`src/rtl/button_debouncer.sv`:
```
// -----------------------------------------------------------------------------
// button_debouncer
//
// Turns a raw, bouncy, asynchronous pushbutton pin into a clean synchronous
// level plus single-cycle event pulses for the downstream pushbutton/LED
// control stage.
//
// Processing chain:
//   btn_raw -> SYNC_STAGES-flop synchroniser -> btn_s
//   btn_s   -> 4-state stability filter (S_LOW / S_RISE_CHK / S_HIGH /
//              S_FALL_CHK) with a debounce counter -> btn_clean + pulses
//   btn_clean -> hold counter -> long_press
//
// A new level is accepted only after btn_s has held it for DEBOUNCE_CYCLES
// consecutive samples. Any opposite sample during a check, including on the
// final counting edge, throws the candidate away. From a clean raw transition
// (set up before edge e1), btn_clean and its pulse change on edge
// e(SYNC_STAGES + DEBOUNCE_CYCLES).
//
// Parameters:
//   SYNC_STAGES       synchroniser depth on btn_raw (>= 2)
//   DEBOUNCE_CYCLES   cycles a new level must be stable before acceptance (>= 2)
//   LONG_PRESS_CYCLES cycles btn_clean must stay high before long_press (>= 1)
//
// Ports:
//   clk           system clock, rising edge
//   rst_n         asynchronous active-low reset; clears every flop
//   btn_raw       raw pushbutton pin, 1 = pressed
//   btn_clean     debounced level
//   press_pulse   one-cycle pulse on an accepted 0->1 transition
//   release_pulse one-cycle pulse on an accepted 1->0 transition
//   long_press    one-cycle pulse, at most once per press, when the hold time
//                 reaches LONG_PRESS_CYCLES
// -----------------------------------------------------------------------------
module button_debouncer #(
    parameter int SYNC_STAGES       = 2,
    parameter int DEBOUNCE_CYCLES   = 500000,
    parameter int LONG_PRESS_CYCLES = 50000000
) (
    input  logic clk,
    input  logic rst_n,
    input  logic btn_raw,
    output logic btn_clean,
    output logic press_pulse,
    output logic release_pulse,
    output logic long_press
);

    // -------------------------------------------------------------------------
    // Parameter legality: refuse to elaborate outside the supported range.
    // -------------------------------------------------------------------------
    generate
        if (SYNC_STAGES < 2) begin : g_bad_sync_stages
            $error("button_debouncer: SYNC_STAGES must be 2 or more");
        end
        if (DEBOUNCE_CYCLES < 2) begin : g_bad_debounce_cycles
            $error("button_debouncer: DEBOUNCE_CYCLES must be 2 or more");
        end
        if (LONG_PRESS_CYCLES < 1) begin : g_bad_long_press_cycles
            $error("button_debouncer: LONG_PRESS_CYCLES must be 1 or more");
        end
    endgenerate

    // -------------------------------------------------------------------------
    // Widths and counter constants
    // -------------------------------------------------------------------------
    localparam int DEB_W  = $clog2(DEBOUNCE_CYCLES + 1);
    localparam int HOLD_W = $clog2(LONG_PRESS_CYCLES + 1);

    localparam logic [DEB_W-1:0]  DEB_ONE   = DEB_W'(1);
    // The count reaches DEBOUNCE_CYCLES-1 before the edge that commits, so
    // the commit edge itself is the DEBOUNCE_CYCLES-th stable sample.
    localparam logic [DEB_W-1:0]  DEB_LAST  = DEB_W'(DEBOUNCE_CYCLES - 1);
    localparam logic [HOLD_W-1:0] HOLD_ONE  = HOLD_W'(1);
    localparam logic [HOLD_W-1:0] HOLD_MAX  = HOLD_W'(LONG_PRESS_CYCLES);
    localparam logic [HOLD_W-1:0] HOLD_LAST = HOLD_W'(LONG_PRESS_CYCLES - 1);

    typedef enum logic [1:0] {
        S_LOW      = 2'd0,  // stable 0
        S_RISE_CHK = 2'd1,  // candidate 1, counting
        S_HIGH     = 2'd2,  // stable 1
        S_FALL_CHK = 2'd3   // candidate 0, counting
    } state_t;

    // -------------------------------------------------------------------------
    // Synchroniser
    // -------------------------------------------------------------------------
    logic [SYNC_STAGES-1:0] sync_q;
    logic                   btn_s;

    // NOTE: sequential state uses non-blocking (<=) assignments so every flop
    // samples the pre-edge value of its neighbours; blocking (=) here would
    // collapse the synchroniser chain into a single flop in simulation.
    always_ff @(posedge clk or negedge rst_n) begin
        if (!rst_n) begin
            sync_q <= '0;
        end else begin
            sync_q <= {sync_q[SYNC_STAGES-2:0], btn_raw};
        end
    end

    // Only the last synchroniser stage is safe to look at.
    assign btn_s = sync_q[SYNC_STAGES-1];

    // -------------------------------------------------------------------------
    // Stability filter FSM: state register
    // -------------------------------------------------------------------------
    state_t              state, state_nxt;
    logic [DEB_W-1:0]    deb_cnt, deb_nxt;
    logic                clean_nxt;
    logic                press_nxt;
    logic                release_nxt;

    always_ff @(posedge clk or negedge rst_n) begin
        if (!rst_n) begin
            state         <= S_LOW;
            deb_cnt       <= '0;
            btn_clean     <= 1'b0;
            press_pulse   <= 1'b0;
            release_pulse <= 1'b0;
        end else begin
            state         <= state_nxt;
            deb_cnt       <= deb_nxt;
            btn_clean     <= clean_nxt;
            press_pulse   <= press_nxt;
            release_pulse <= release_nxt;
        end
    end

    // -------------------------------------------------------------------------
    // Stability filter FSM: next state and registered-output inputs
    // -------------------------------------------------------------------------
    always_comb begin
        // NOTE: every signal assigned in this block gets a default first, so
        // no path through the case can leave one unassigned and infer a latch.
        state_nxt   = state;
        deb_nxt     = '0;          // stable states keep the counter cleared
        clean_nxt   = btn_clean;
        press_nxt   = 1'b0;
        release_nxt = 1'b0;

        unique case (state)
            S_LOW: begin
                if (btn_s) begin
                    state_nxt = S_RISE_CHK;
                    deb_nxt   = DEB_ONE;
                end
            end

            S_RISE_CHK: begin
                if (!btn_s) begin
                    // Glitch: drop the candidate silently.
                    state_nxt = S_LOW;
                end else if (deb_cnt == DEB_LAST) begin
                    state_nxt = S_HIGH;
                    clean_nxt = 1'b1;
                    press_nxt = 1'b1;
                end else begin
                    state_nxt = S_RISE_CHK;
                    deb_nxt   = deb_cnt + DEB_ONE;
                end
            end

            S_HIGH: begin
                if (!btn_s) begin
                    state_nxt = S_FALL_CHK;
                    deb_nxt   = DEB_ONE;
                end
            end

            S_FALL_CHK: begin
                if (btn_s) begin
                    // Release bounce: back to stable high, hold time kept.
                    state_nxt = S_HIGH;
                end else if (deb_cnt == DEB_LAST) begin
                    state_nxt   = S_LOW;
                    clean_nxt   = 1'b0;
                    release_nxt = 1'b1;
                end else begin
                    state_nxt = S_FALL_CHK;
                    deb_nxt   = deb_cnt + DEB_ONE;
                end
            end

            default: begin
                state_nxt = S_LOW;
                clean_nxt = 1'b0;
            end
        endcase
    end

    // -------------------------------------------------------------------------
    // Long-press detection
    //
    // hold_cnt counts cycles with btn_clean high (S_HIGH and S_FALL_CHK alike),
    // so an aborted release bounce does not disturb it. It saturates at
    // LONG_PRESS_CYCLES; because long_press only fires on the increment that
    // lands on that value, it can fire at most once per press. Both commit
    // edges clear the count.
    // -------------------------------------------------------------------------
    logic [HOLD_W-1:0] hold_cnt, hold_nxt;
    logic              long_nxt;

    always_comb begin
        hold_nxt = hold_cnt;
        long_nxt = 1'b0;

        if (press_nxt || release_nxt) begin
            hold_nxt = '0;
        end else if (btn_clean && (hold_cnt != HOLD_MAX)) begin
            hold_nxt = hold_cnt + HOLD_ONE;
            long_nxt = (hold_cnt == HOLD_LAST);
        end
    end

    always_ff @(posedge clk or negedge rst_n) begin
        if (!rst_n) begin
            hold_cnt   <= '0;
            long_press <= 1'b0;
        end else begin
            hold_cnt   <= hold_nxt;
            long_press <= long_nxt;
        end
    end

endmodule

```
`config.mk`:
```
export PLATFORM = ihp-sg13g2
export DESIGN_NAME = button_debouncer
export DESIGN_NICKNAME = d
export VERILOG_FILES = /design/src/rtl/button_debouncer.sv
export SDC_FILE = /design/constraint.sdc
export NUM_CORES = 1
export LEC_CHECK = 0
export BUFFER_PORTS_ARGS = -buffer_cell sg13g2_buf_2
export CORE_UTILIZATION = 40
export CTS_BUF_LIST = sg13g2_buf_8
export CTS_CLUSTER_DIAMETER = 30
export CTS_CLUSTER_SIZE = 4
export DETAILED_ROUTE_END_ITERATION = 8
export PLACE_DENSITY = 0.56
export SLEW_MARGIN = 20
export SYNTH_ARGS = -nofsm -noshare
export SYNTH_HDL_FRONTEND = slang
export SYNTH_SLANG_ARGS = --single-unit
```
`constraint.sdc`:
```
create_clock -name clk -period 3.5 [get_ports clk]
set_input_delay 0.525 -clock clk [delete_from_list [all_inputs] [get_ports clk]]
set_output_delay 0.525 -clock clk [all_outputs]
set_load 0.02 [all_outputs]
```
==> results.sh, run 1 <==
export IMPL_status="finished, final reports clean"
export IMPL_drive_gt1_share_pct=8.86
export IMPL_hold_end="sync_q[1]"
export IMPL_cts_tree="built"
export IMPL_hold_buffers=0
export IMPL_fill_cells=643
export IMPL_cp_end_kind="flip-flop"
export IMPL_swShare_pct=13.2
export IMPL_clockPowerShare_pct=28.5
export IMPL_drcViolationCount=0
export IMPL_core_um2=10900
export IMPL_grt_pass1_vias=1854
export IMPL_tap_cell_count=0
export IMPL_internal_power_mw=1.02
export IMPL_relSlewSlack_pct=84.1
export IMPL_numPortBuffers=6
export IMPL_hold_violations=0
export IMPL_cts_made_buffers=9
export IMPL_pwr_density_cell_nw_per_um2=239
export IMPL_ys_ff_latch=53
export IMPL_chipHeight_um=142
export IMPL_postCtsSetupRepairBufs=0
export IMPL_fin_crit_sh_pct=46.4
export IMPL_hpwl_um=4340
export IMPL_synth_area_per_cell_um2=18.7
export IMPL_rsz0062_at_grt="no"
export IMPL_ys_warn_count=1
export IMPL_grt_usage_pct=4.52
export IMPL_post_cts_resized=0
export IMPL_slowest_stage="nor2b_1"
export IMPL_drv_fanout=0
export IMPL_peakVddDrop_mv=1.54
export IMPL_reg2reg_from="deb_cnt[8]"
export IMPL_gp_congestion=0.451
export IMPL_first_pass_iters=4
export IMPL_multi_input_area_um2=1910
export IMPL_yosys_area_top_type="dfrbpq_1"
export IMPL_vias_per_cell=6.17
export IMPL_path_cells="nor2b_1, nand4_1, nor3_1, nor2b_1, buf_1, buf_1, nor2_1"
export IMPL_clk_path_buf_depth=2
export IMPL_grt_overflow=0
export IMPL_syn_nets=248
export IMPL_seqPwrFrac_pct=70.2
export IMPL_clock_latency_ns=0.17
export IMPL_h_tree_depth=3
export IMPL_ff_latch_area_um2=2600
export IMPL_yosysSeqAreaShare_pct=56.6
export IMPL_critical_path_required_ns=3.55
export IMPL_yosysUniqueCellTypes=27
export IMPL_maxCapViolCount=0
export IMPL_cts_sinks=53
export IMPL_cts_clk_slew_worst_paths_ns=0.03
export IMPL_tns_ns=0
export IMPL_grt_max_degree=9
export IMPL_crit_fanout=8
export IMPL_power_leakage_nw=391
export IMPL_yosysTopAreaCellShare_pct=56.6
export IMPL_synth_cells=245
export IMPL_nets=273
export IMPL_yosys_top_cells_count="dfrbpq_1 (53), nor2_1 (48), xor2_1 (32), nand3_1 (23), nand2_1 (14)"
export IMPL_min_delay_start="sync_q[0]"
export IMPL_syn_area_um2=4590
export IMPL_setup_violations_final=0
export IMPL_synthToLayoutAreaGrowth_pct=6.88
export IMPL_antenna_found_initial=0
export IMPL_wire_per_inst_um=21.8
export IMPL_max_freq_mhz=616
export IMPL_drt_iter0_drc=61
export IMPL_yosys_cell_count_top_type="dfrbpq_1"
export IMPL_dieWidth_um=142
export IMPL_tightest_slew_ns=0.400
export IMPL_total_power_mw=1.17
export IMPL_io_pin_count=7
export IMPL_synthTopCellsByArea="dfrbpq_1 (57%), xor2_1 (10%), nor2_1 (7.6%)"
export IMPL_fin_skew_ns=0.00405
export IMPL_cp_start_kind="flip-flop"
export IMPL_r2r_setup_slack_ns=1.88
export IMPL_crit_type="flip-flop to flip-flop"
export IMPL_crit_arrival_ns=1.67
export IMPL_rr_endpoint="hold_cnt[20]"
export IMPL_initial_utilization_pct=42.2
export IMPL_cts_root_buffer_cell="buf_8"
export IMPL_dieArea_um2=20200
export IMPL_hp_class="flip-flop to flip-flop"
export IMPL_core_rowCount=27
export IMPL_grt_pass1_wl_um=10300
export IMPL_ys_flop_type="dfrbpq_1"
export IMPL_wirelength_um=5910
export IMPL_diodes=0
export IMPL_fin_crit_ns=1.62
export IMPL_power_switching_mw=0.155
export IMPL_ant_nets=0
export IMPL_hold_path_depth=0
export IMPL_slew_violations=0
export IMPL_slowest_delay_ns=0.27
export IMPL_reg2regPathDepth=7
export IMPL_comb_power_share_pct=1.2
export IMPL_num_vias=1671
[cell usage in the layout (no fill, tap or decap), types with 6 or more instances in the layout]
| cell | netlist | layout |
|---|---|---|
| dfrbpq_1 | 53 | 53 |
| nor2_1 | 48 | 48 |
| xor2_1 | 32 | 32 |
| nand3_1 | 23 | 23 |
| nand2_1 | 14 | 14 |
| xnor2_1 | 13 | 13 |
| buf_1 | 2 | 13 |
| nand4_1 | 11 | 11 |
| buf_8 | 1 | 9 |
| inv_1 | 4 | 7 |
| nand2b_1 | 6 | 6 |
| buf_2 | 1 | 6 |
[cell families (layout without fill, tap and decap cells)]
logic type	Yosys count	count (layout)	share of synthesized area [%]
and+or+nand+nor	135	135	26.8
DFF	53	53	56.6
xor gates and xnor gates	45	45	14.2
buffers and inverters	9	35	1.82
AOI/OAI and AO/OA	3	3	0.593
[registers in the layout, indices dropped and copies added (netlist names)]
register,flops
press_pulse,1
release_pulse,1
hold_cnt,26
state,2
deb_cnt,19
long_press,1
btn_clean,1
sync_q,2
[final cells by class]
cell class / instances / area share [%]
Sequential cell: 53 / 52.9
Timing Repair Buffer: 19 / 3.03
Clock inverter: 3 / 0.333
Inverter: 4 / 0.444
Clock buffer: 9 / 4.33
Multi-Input combinational cell: 183 / 38.9
[critical path, delay by kind of cell, from the launching register on]
kind	cells	cell delay, ns
AND/OR/NAND/NOR	5	0.83
buffers and inverters	2	0.45
flip-flops	1	0.23
[per-stage QoR]
step	util, %	area [um^2]	cells	setup WS, ns	hold slack, ns
2_1_floorplan	-	4590	245	2.24	0.184
3_3_place_gp	43.0	4680	259	1.93	0.188
3_5_place_dp	43.0	4680	259	1.86	0.186
4_1_cts	45.1	4900	271	1.85	0.200
5_1_grt	45.1	4900	271	1.70	0.206
6_report	45.1	4900	271	1.88	0.197
[power by group through the flow]
stage | clock, mW | combinational [mW] | sequential [mW]
2_1_floorplan | 0 | 0.00385 | 0.831
3_3_place_gp | 0 | 0.0150 | 0.830
3_5_place_dp | 0 | 0.0150 | 0.831
4_1_cts | 0.344 | 0.0150 | 0.823
5_1_grt | 0.367 | 0.0168 | 0.822
6_report | 0.335 | 0.0144 | 0.823
[layer usage]
metal,wire [um],track usage (%)
Metal2,3040,10.4
Metal3,2840,7.96
Metal4,25,0
Metal5,0,0
[how the worst max path moves through the flow]
stage	startpoint	to	slack [ns]
floorplan	btn_clean	hold_cnt[15]	2.24
global placement	deb_cnt[0]	hold_cnt[11]	1.93
detailed placement	deb_cnt[0]	hold_cnt[11]	1.86
CTS	deb_cnt[0]	hold_cnt[21]	1.85
global route	deb_cnt[0]	hold_cnt[20]	1.70
finish	deb_cnt[8]	hold_cnt[20]	1.88
No activity file was read; power rests on OpenSTA's default activity.
==> inputs of run 2 (changes only) <==
--- a/config.mk
+++ b/config.mk
@@ -11,7 +11,7 @@
 export CTS_CLUSTER_DIAMETER = 30
 export CTS_CLUSTER_SIZE = 4
 export DETAILED_ROUTE_END_ITERATION = 8
-export PLACE_DENSITY = 0.56
+export PLACE_DENSITY = 0.58
 export SLEW_MARGIN = 20
 export SYNTH_ARGS = -nofsm -noshare
 export SYNTH_HDL_FRONTEND = slang
==> constraint.sdc (replaced) <==
create_clock -name clk -period 1.35 [get_ports clk]
set_input_delay 0.2025 -clock clk [delete_from_list [all_inputs] [get_ports clk]]
set_output_delay 0.2025 -clock clk [all_outputs]
set_load 0.02 [all_outputs]
==> run 2 against run 1 <==
  * Register-to-register slack lost 1.8 ns
  * Highest routed layer unchanged
  * Cell count rose by 7.0%
  * Clock skew down 0.0012 ns
  * First-iteration DRC count increased by 36%
  * Non-clock buffer count rose by 19
==> results.sh, run 2 (synthesis results as in run 1) <==
export IMPL_hold_buffers=0
export IMPL_postCtsSetupRepairBufs=0
export IMPL_power_leakage_nw=384
export IMPL_slowest_delay_ns=0.21
export IMPL_tap_cell_count=0
export IMPL_top_regs="hold_cnt: 26 flops, deb_cnt: 19 flops"
export IMPL_grt_overflow=0
export IMPL_path_cells="nor2b_1, nand4_1, nor3_1, nor2b_1, buf_8, buf_4, nor4_1"
export IMPL_status="finished, final reports clean"
export IMPL_grt_max_degree=9
export IMPL_grt_usage_pct=4.61
export IMPL_maxCapViolCount=0
export IMPL_seqPwrFrac_pct=70.4
export IMPL_preCtsSetupSlack_ns=0.0906
export IMPL_cp_num_buf_inv=2
export IMPL_slowest_stage="nand4_1"
export IMPL_peakVddDrop_mv=5.45
export IMPL_core_um2=10900
export IMPL_clockPowerShare_pct=28.3
export IMPL_whs_ns=0.114
export IMPL_cts_made_buffers=9
export IMPL_hold_violations=0
export IMPL_clock_latency_ns=0.17
export IMPL_grt_pass1_vias=1835
export IMPL_drt_metal2_wl_um=3070
export IMPL_wirelength_um=5920
export IMPL_core_rowCount=27
export IMPL_power_switching_mw=0.393
export IMPL_pwr_density_cell_nw_per_um2=596
export IMPL_internal_power_mw=2.64
export IMPL_cts_root_buffer_cell="buf_8"
export IMPL_total_power_mw=3.03
export IMPL_dpl_instance_area_um2=4840
export IMPL_cp_end_kind="flip-flop"
export IMPL_first_pass_iters=4
export IMPL_cts_clk_slew_worst_paths_ns=0.03
export IMPL_hp_class="primary input to flip-flop"
export IMPL_antenna_found_initial=0
export IMPL_cpMostUsedCell="nor2b_1"
export IMPL_dieWidth_um=142
export IMPL_swShare_pct=13.0
export IMPL_grt_pass1_wl_um=10300
export IMPL_fill_cells=642
export IMPL_layout_setup_ws_ns=0.102
export IMPL_fin_skew_ns=0.00288
export IMPL_gp_congestion=0.452
export IMPL_crit_family="simple AND/OR/NAND/NOR gates"
export IMPL_clk_path_buf_depth=2
export IMPL_largest_reg_flops=26
export IMPL_wl_metal3_um=2770
export IMPL_io_pin_count=7
export IMPL_wl_metal4_um=87
export IMPL_comb_power_share_pct=1.3
export IMPL_numPortBuffers=6
export IMPL_diodes=0
export IMPL_crit_fanout=8
export IMPL_max_freq_mhz=801
export IMPL_final_util_pct=46.7
export IMPL_fin_crit_ns=1.25
export IMPL_critical_path_required_ns=1.40
export IMPL_synthToLayoutAreaGrowth_pct=10.7
export IMPL_vias_per_cell=5.93
export IMPL_hpwl_um=4420
export IMPL_top_layer="Metal4"
export IMPL_initial_utilization_pct=42.2
export IMPL_cts_tree="built"
export IMPL_fin_area_um2=5080
export IMPL_crit_type="flip-flop to flip-flop"
export IMPL_drv_fanout=0
export IMPL_ant_nets=0
export IMPL_crit_arrival_ns=1.30
export IMPL_h_tree_depth=3
export IMPL_wire_per_inst_um=20.4
export IMPL_setup_violations_final=0
export IMPL_regMostFlops="hold_cnt"
export IMPL_layout_cells_most_common="dfrbpq_1"
export IMPL_drive_gt1_share_pct=10.7
export IMPL_drcViolationCount=0
export IMPL_slew_violations=0
export IMPL_nets=292
export IMPL_post_cts_resized=0
export IMPL_num_vias=1721
export IMPL_dieArea_um2=20200
export IMPL_layout_common_cells="dfrbpq_1 (53), nor2_1 (48), xor2_1 (32)"
export IMPL_relSlewSlack_pct=88.2
export IMPL_cp_start_kind="flip-flop"
export IMPL_drt_iter0_drc=83
export IMPL_tightest_slew_ns=0.295
export IMPL_layout_cells_non_filler=290
export IMPL_tns_ns=0
export IMPL_chipHeight_um=142
export IMPL_placed_cells=276
export IMPL_rsz0062_at_grt="no"
export IMPL_cts_sinks=53
export IMPL_fin_crit_sh_pct=92.5
run 2: power groups by stage:
| stage | Combinational [mW] | Clock [mW] | Sequential [mW] |
|---|---|---|---|
| global placement | 0.0411 | 0 | 2.15 |
| CTS | 0.0411 | 0.885 | 2.13 |
| global route | 0.0452 | 0.941 | 2.13 |
| floorplan | 0.00996 | 0 | 2.15 |
| detailed placement | 0.0409 | 0 | 2.15 |
| finish | 0.0396 | 0.856 | 2.13 |
run 2: final timing paths:
kind / start / to / slack (ns) / depth (start not counted)
setup / recovery: deb_cnt[18] / long_press / 0.10 / 7
hold / removal: btn_raw / sync_q[0] / 0.11 / 1
setup reg to reg: deb_cnt[18] / long_press / 0.10 / 7
hold reg to reg: sync_q[0] / sync_q[1] / 0.20 / 0
max in group asynchronous: rst_n / hold_cnt[19] / 0.67 / 3
min in group asynchronous: rst_n / sync_q[0] / 0.23 / 1
run 2: worst register-to-register path, stage delays in order, from the launching register on:
cell	delay [ns]
dfrbpq_1	0.19
nor2b_1	0.11
nand4_1	0.21
nor3_1	0.17
nor2b_1	0.17
buf_8	0.12
buf_4	0.11
nor4_1	0.05
run 2: layer usage:
| metal | track usage, % | up-vias |
|---|---|---|
| Metal1 | - | 957 |
| Metal4 | 0 | 0 |
| Metal5 | 0 | - |
| Metal3 | 8.00 | 13 |
| Metal2 | 10.7 | 751 |
run 2: layout make-up:
class                      count  area, um^2  area share, %
clock inverter                 3        16.3          0.321
timing repair buffer          38         325           6.39
inverter                       4        21.8          0.429
clock buffer                   9         212           4.18
multi-input combinational    183        1910           37.6
sequential                    53        2600           51.1
==> inputs of run 3 (changes only) <==
--- a/config.mk
+++ b/config.mk
@@ -6,12 +6,13 @@
 export NUM_CORES = 1
 export LEC_CHECK = 0
 export BUFFER_PORTS_ARGS = -buffer_cell sg13g2_buf_2
-export CORE_UTILIZATION = 40
-export CTS_BUF_LIST = sg13g2_buf_8
+export CORE_UTILIZATION = 49
+export CTS_BUF_LIST = sg13g2_buf_4 sg13g2_buf_8
 export CTS_CLUSTER_DIAMETER = 30
 export CTS_CLUSTER_SIZE = 4
 export DETAILED_ROUTE_END_ITERATION = 8
-export PLACE_DENSITY = 0.58
+export PLACE_DENSITY = 0.69
+export SETUP_SLACK_MARGIN = 0.02
 export SLEW_MARGIN = 20
 export SYNTH_ARGS = -nofsm -noshare
 export SYNTH_HDL_FRONTEND = slang
==> run 3 against run 2 <==
  * Die area shrank 14%
  * First-iteration DRC count down 14%
  * Via count is 2.4% lower
  * Setup slack gained 0.033 ns
  * Cell area is 0.57% lower
  * Cell count rose by 0.69%
  * Combinational power up 4%
==> results.sh, run 3 (synthesis results as in run 1) <==
export IMPL_power_leakage_nw=275
export IMPL_path_depth=5
export IMPL_gp_congestion=0.453
export IMPL_grt_pass1_vias=1770
export IMPL_nets=294
export IMPL_hpwl_um=4500
export IMPL_num_vias=1680
export IMPL_comb_power_share_pct=1.5
export IMPL_reg2regPathDepth=5
export IMPL_critical_path_required_ns=1.46
export IMPL_cts_sinks=53
export IMPL_first_pass_iters=4
export IMPL_internal_power_mw=2.38
export IMPL_hold_buffers=0
export IMPL_grt_overflow=0
export IMPL_wl_metal3_um=2580
export IMPL_seqPwrFrac_pct=77.8
export IMPL_io_pin_count=7
export IMPL_layout_cells_most_common="dfrbpq_1"
export IMPL_crit_fanout=5
export IMPL_largest_reg_flops=26
export IMPL_layout_common_cells="dfrbpq_1 (53), nor2_1 (48), xor2_1 (32)"
export IMPL_clk_path_buf_depth=2
export IMPL_grt_pass1_wl_um=10200
export IMPL_top_layer="Metal4"
export IMPL_regMostFlops="hold_cnt"
export IMPL_slowest_delay_ns=0.25
export IMPL_cts_root_buffer_cell="buf_4"
export IMPL_ant_nets=0
export IMPL_slew_violations=0
export IMPL_dieArea_um2=17400
export IMPL_slowest_stage="nand3_1"
export IMPL_clock_latency_ns=0.23
export IMPL_endpoint="hold_cnt[19]"
export IMPL_h_tree_depth=3
export IMPL_drt_iter0_drc=71
export IMPL_dieWidth_um=132
export IMPL_cts_clk_slew_worst_paths_ns=0.05
export IMPL_cp_start_kind="flip-flop"
export IMPL_initial_utilization_pct=50.3
export IMPL_hold_path_depth=1
export IMPL_rsz0062_at_grt="no"
export IMPL_cp_end_kind="flip-flop"
export IMPL_drt_metal2_wl_um=3310
export IMPL_reg2reg_from="hold_cnt[3]"
export IMPL_hold_violations=0
export IMPL_antenna_found_initial=0
export IMPL_wl_metal4_um=69
export IMPL_max_freq_mhz=823
export IMPL_startpoint="hold_cnt[3]"
export IMPL_maxCapViolCount=0
export IMPL_hp_class="primary input to flip-flop"
export IMPL_clockPowerShare_pct=20.7
export IMPL_relSlewSlack_pct=90.0
export IMPL_drv_fanout=0
export IMPL_wirelength_um=5960
export IMPL_swShare_pct=12.7
export IMPL_final_util_pct=55.4
export IMPL_drive_gt1_share_pct=12.0
export IMPL_pwr_density_cell_nw_per_um2=541
export IMPL_fin_skew_ns=0.00382
export IMPL_status="finished, final reports clean"
export IMPL_core_rowCount=25
export IMPL_numPortBuffers=6
export IMPL_peakVddDrop_mv=4.59
export IMPL_r2r_setup_slack_ns=0.13
export IMPL_cts_made_buffers=9
export IMPL_core_um2=9120
export IMPL_setup_violations_final=0
export IMPL_tap_cell_count=0
export IMPL_synthToLayoutAreaGrowth_pct=10.1
export IMPL_fin_crit_sh_pct=90.0
export IMPL_rr_endpoint="hold_cnt[19]"
export IMPL_vias_per_cell=5.75
export IMPL_drcViolationCount=0
export IMPL_path_cells="nand3_1, nor3_1, nand4_1, xor2_1, nor2_2"
export IMPL_chipHeight_um=132
export IMPL_crit_family="simple AND/OR/NAND/NOR gates"
export IMPL_fin_crit_ns=1.22
export IMPL_crit_type="flip-flop to flip-flop"
export IMPL_cp_num_buf_inv=0
export IMPL_power_switching_mw=0.347
export IMPL_grt_usage_pct=5.16
export IMPL_tns_ns=0
export IMPL_cts_tree="built"
export IMPL_tightest_slew_ns=0.251
export IMPL_diodes=0
export IMPL_crit_arrival_ns=1.33
export IMPL_grt_max_degree=9
export IMPL_top_regs="hold_cnt: 26 flops, deb_cnt: 19 flops"
export IMPL_wire_per_inst_um=20.4
-- run 3: worst min-delay path by stage --
stage          startpoint   endpoint
5_1_grt           btn_raw  sync_q[0]
2_1_floorplan   sync_q[0]  sync_q[1]
6_report          btn_raw  sync_q[0]
3_3_place_gp    sync_q[0]  sync_q[1]
4_1_cts           btn_raw  sync_q[0]
3_5_place_dp    sync_q[0]  sync_q[1]
-- run 3: layer usage --
layer / GRT usage (%) / up-vias
Metal5: 0 / -
Metal4: 0.217 / 0
Metal3: 8.11 / 16
Metal2: 13.0 / 704
Metal1: - / 960
-- run 3: power by group through the flow --
| stage | clock, mW | combinational [mW] | sequential (mW) |
|---|---|---|---|
| 6_report | 0.567 | 0.0412 | 2.12 |
| 5_1_grt | 0.646 | 0.0478 | 2.12 |
| 4_1_cts | 0.592 | 0.0427 | 2.12 |
| 3_5_place_dp | 0 | 0.0426 | 2.15 |
| 3_3_place_gp | 0 | 0.0423 | 2.15 |
| 2_1_floorplan | 0 | 0.00996 | 2.15 |
-- run 3: timing repair --
action	4_1_cts	5_1_grt
resized for setup	0	3
setup buffers	0	5
setup endpoints to repair	0	25
hold endpoints to repair	0	0
-- run 3: layout make-up --
class | count | area, um^2
clock buffers | 9 | 131
flip-flops and latches | 53 | 2600
multi-input cells | 183 | 1920
repair buffers | 40 | 367
fillers | 496 | 4070
inverters | 4 | 21.8
clock inverters | 3 | 16.3
-- run 3: per-stage QoR --
stage          power (mW)  hold slack, ns  instance area, um^2  std cells  setup WS, ns
5_1_grt              2.81          0.0219                 5050        292        0.0201
6_report             2.73          0.0521                 5050        292         0.135
3_5_place_dp         2.20           0.188                 4850        275        0.0901
4_1_cts              2.76          0.0404                 5000        287        0.0677
3_3_place_gp         2.20           0.186                 4850        275         0.115
2_1_floorplan        2.16           0.184                 4590        245        0.0880
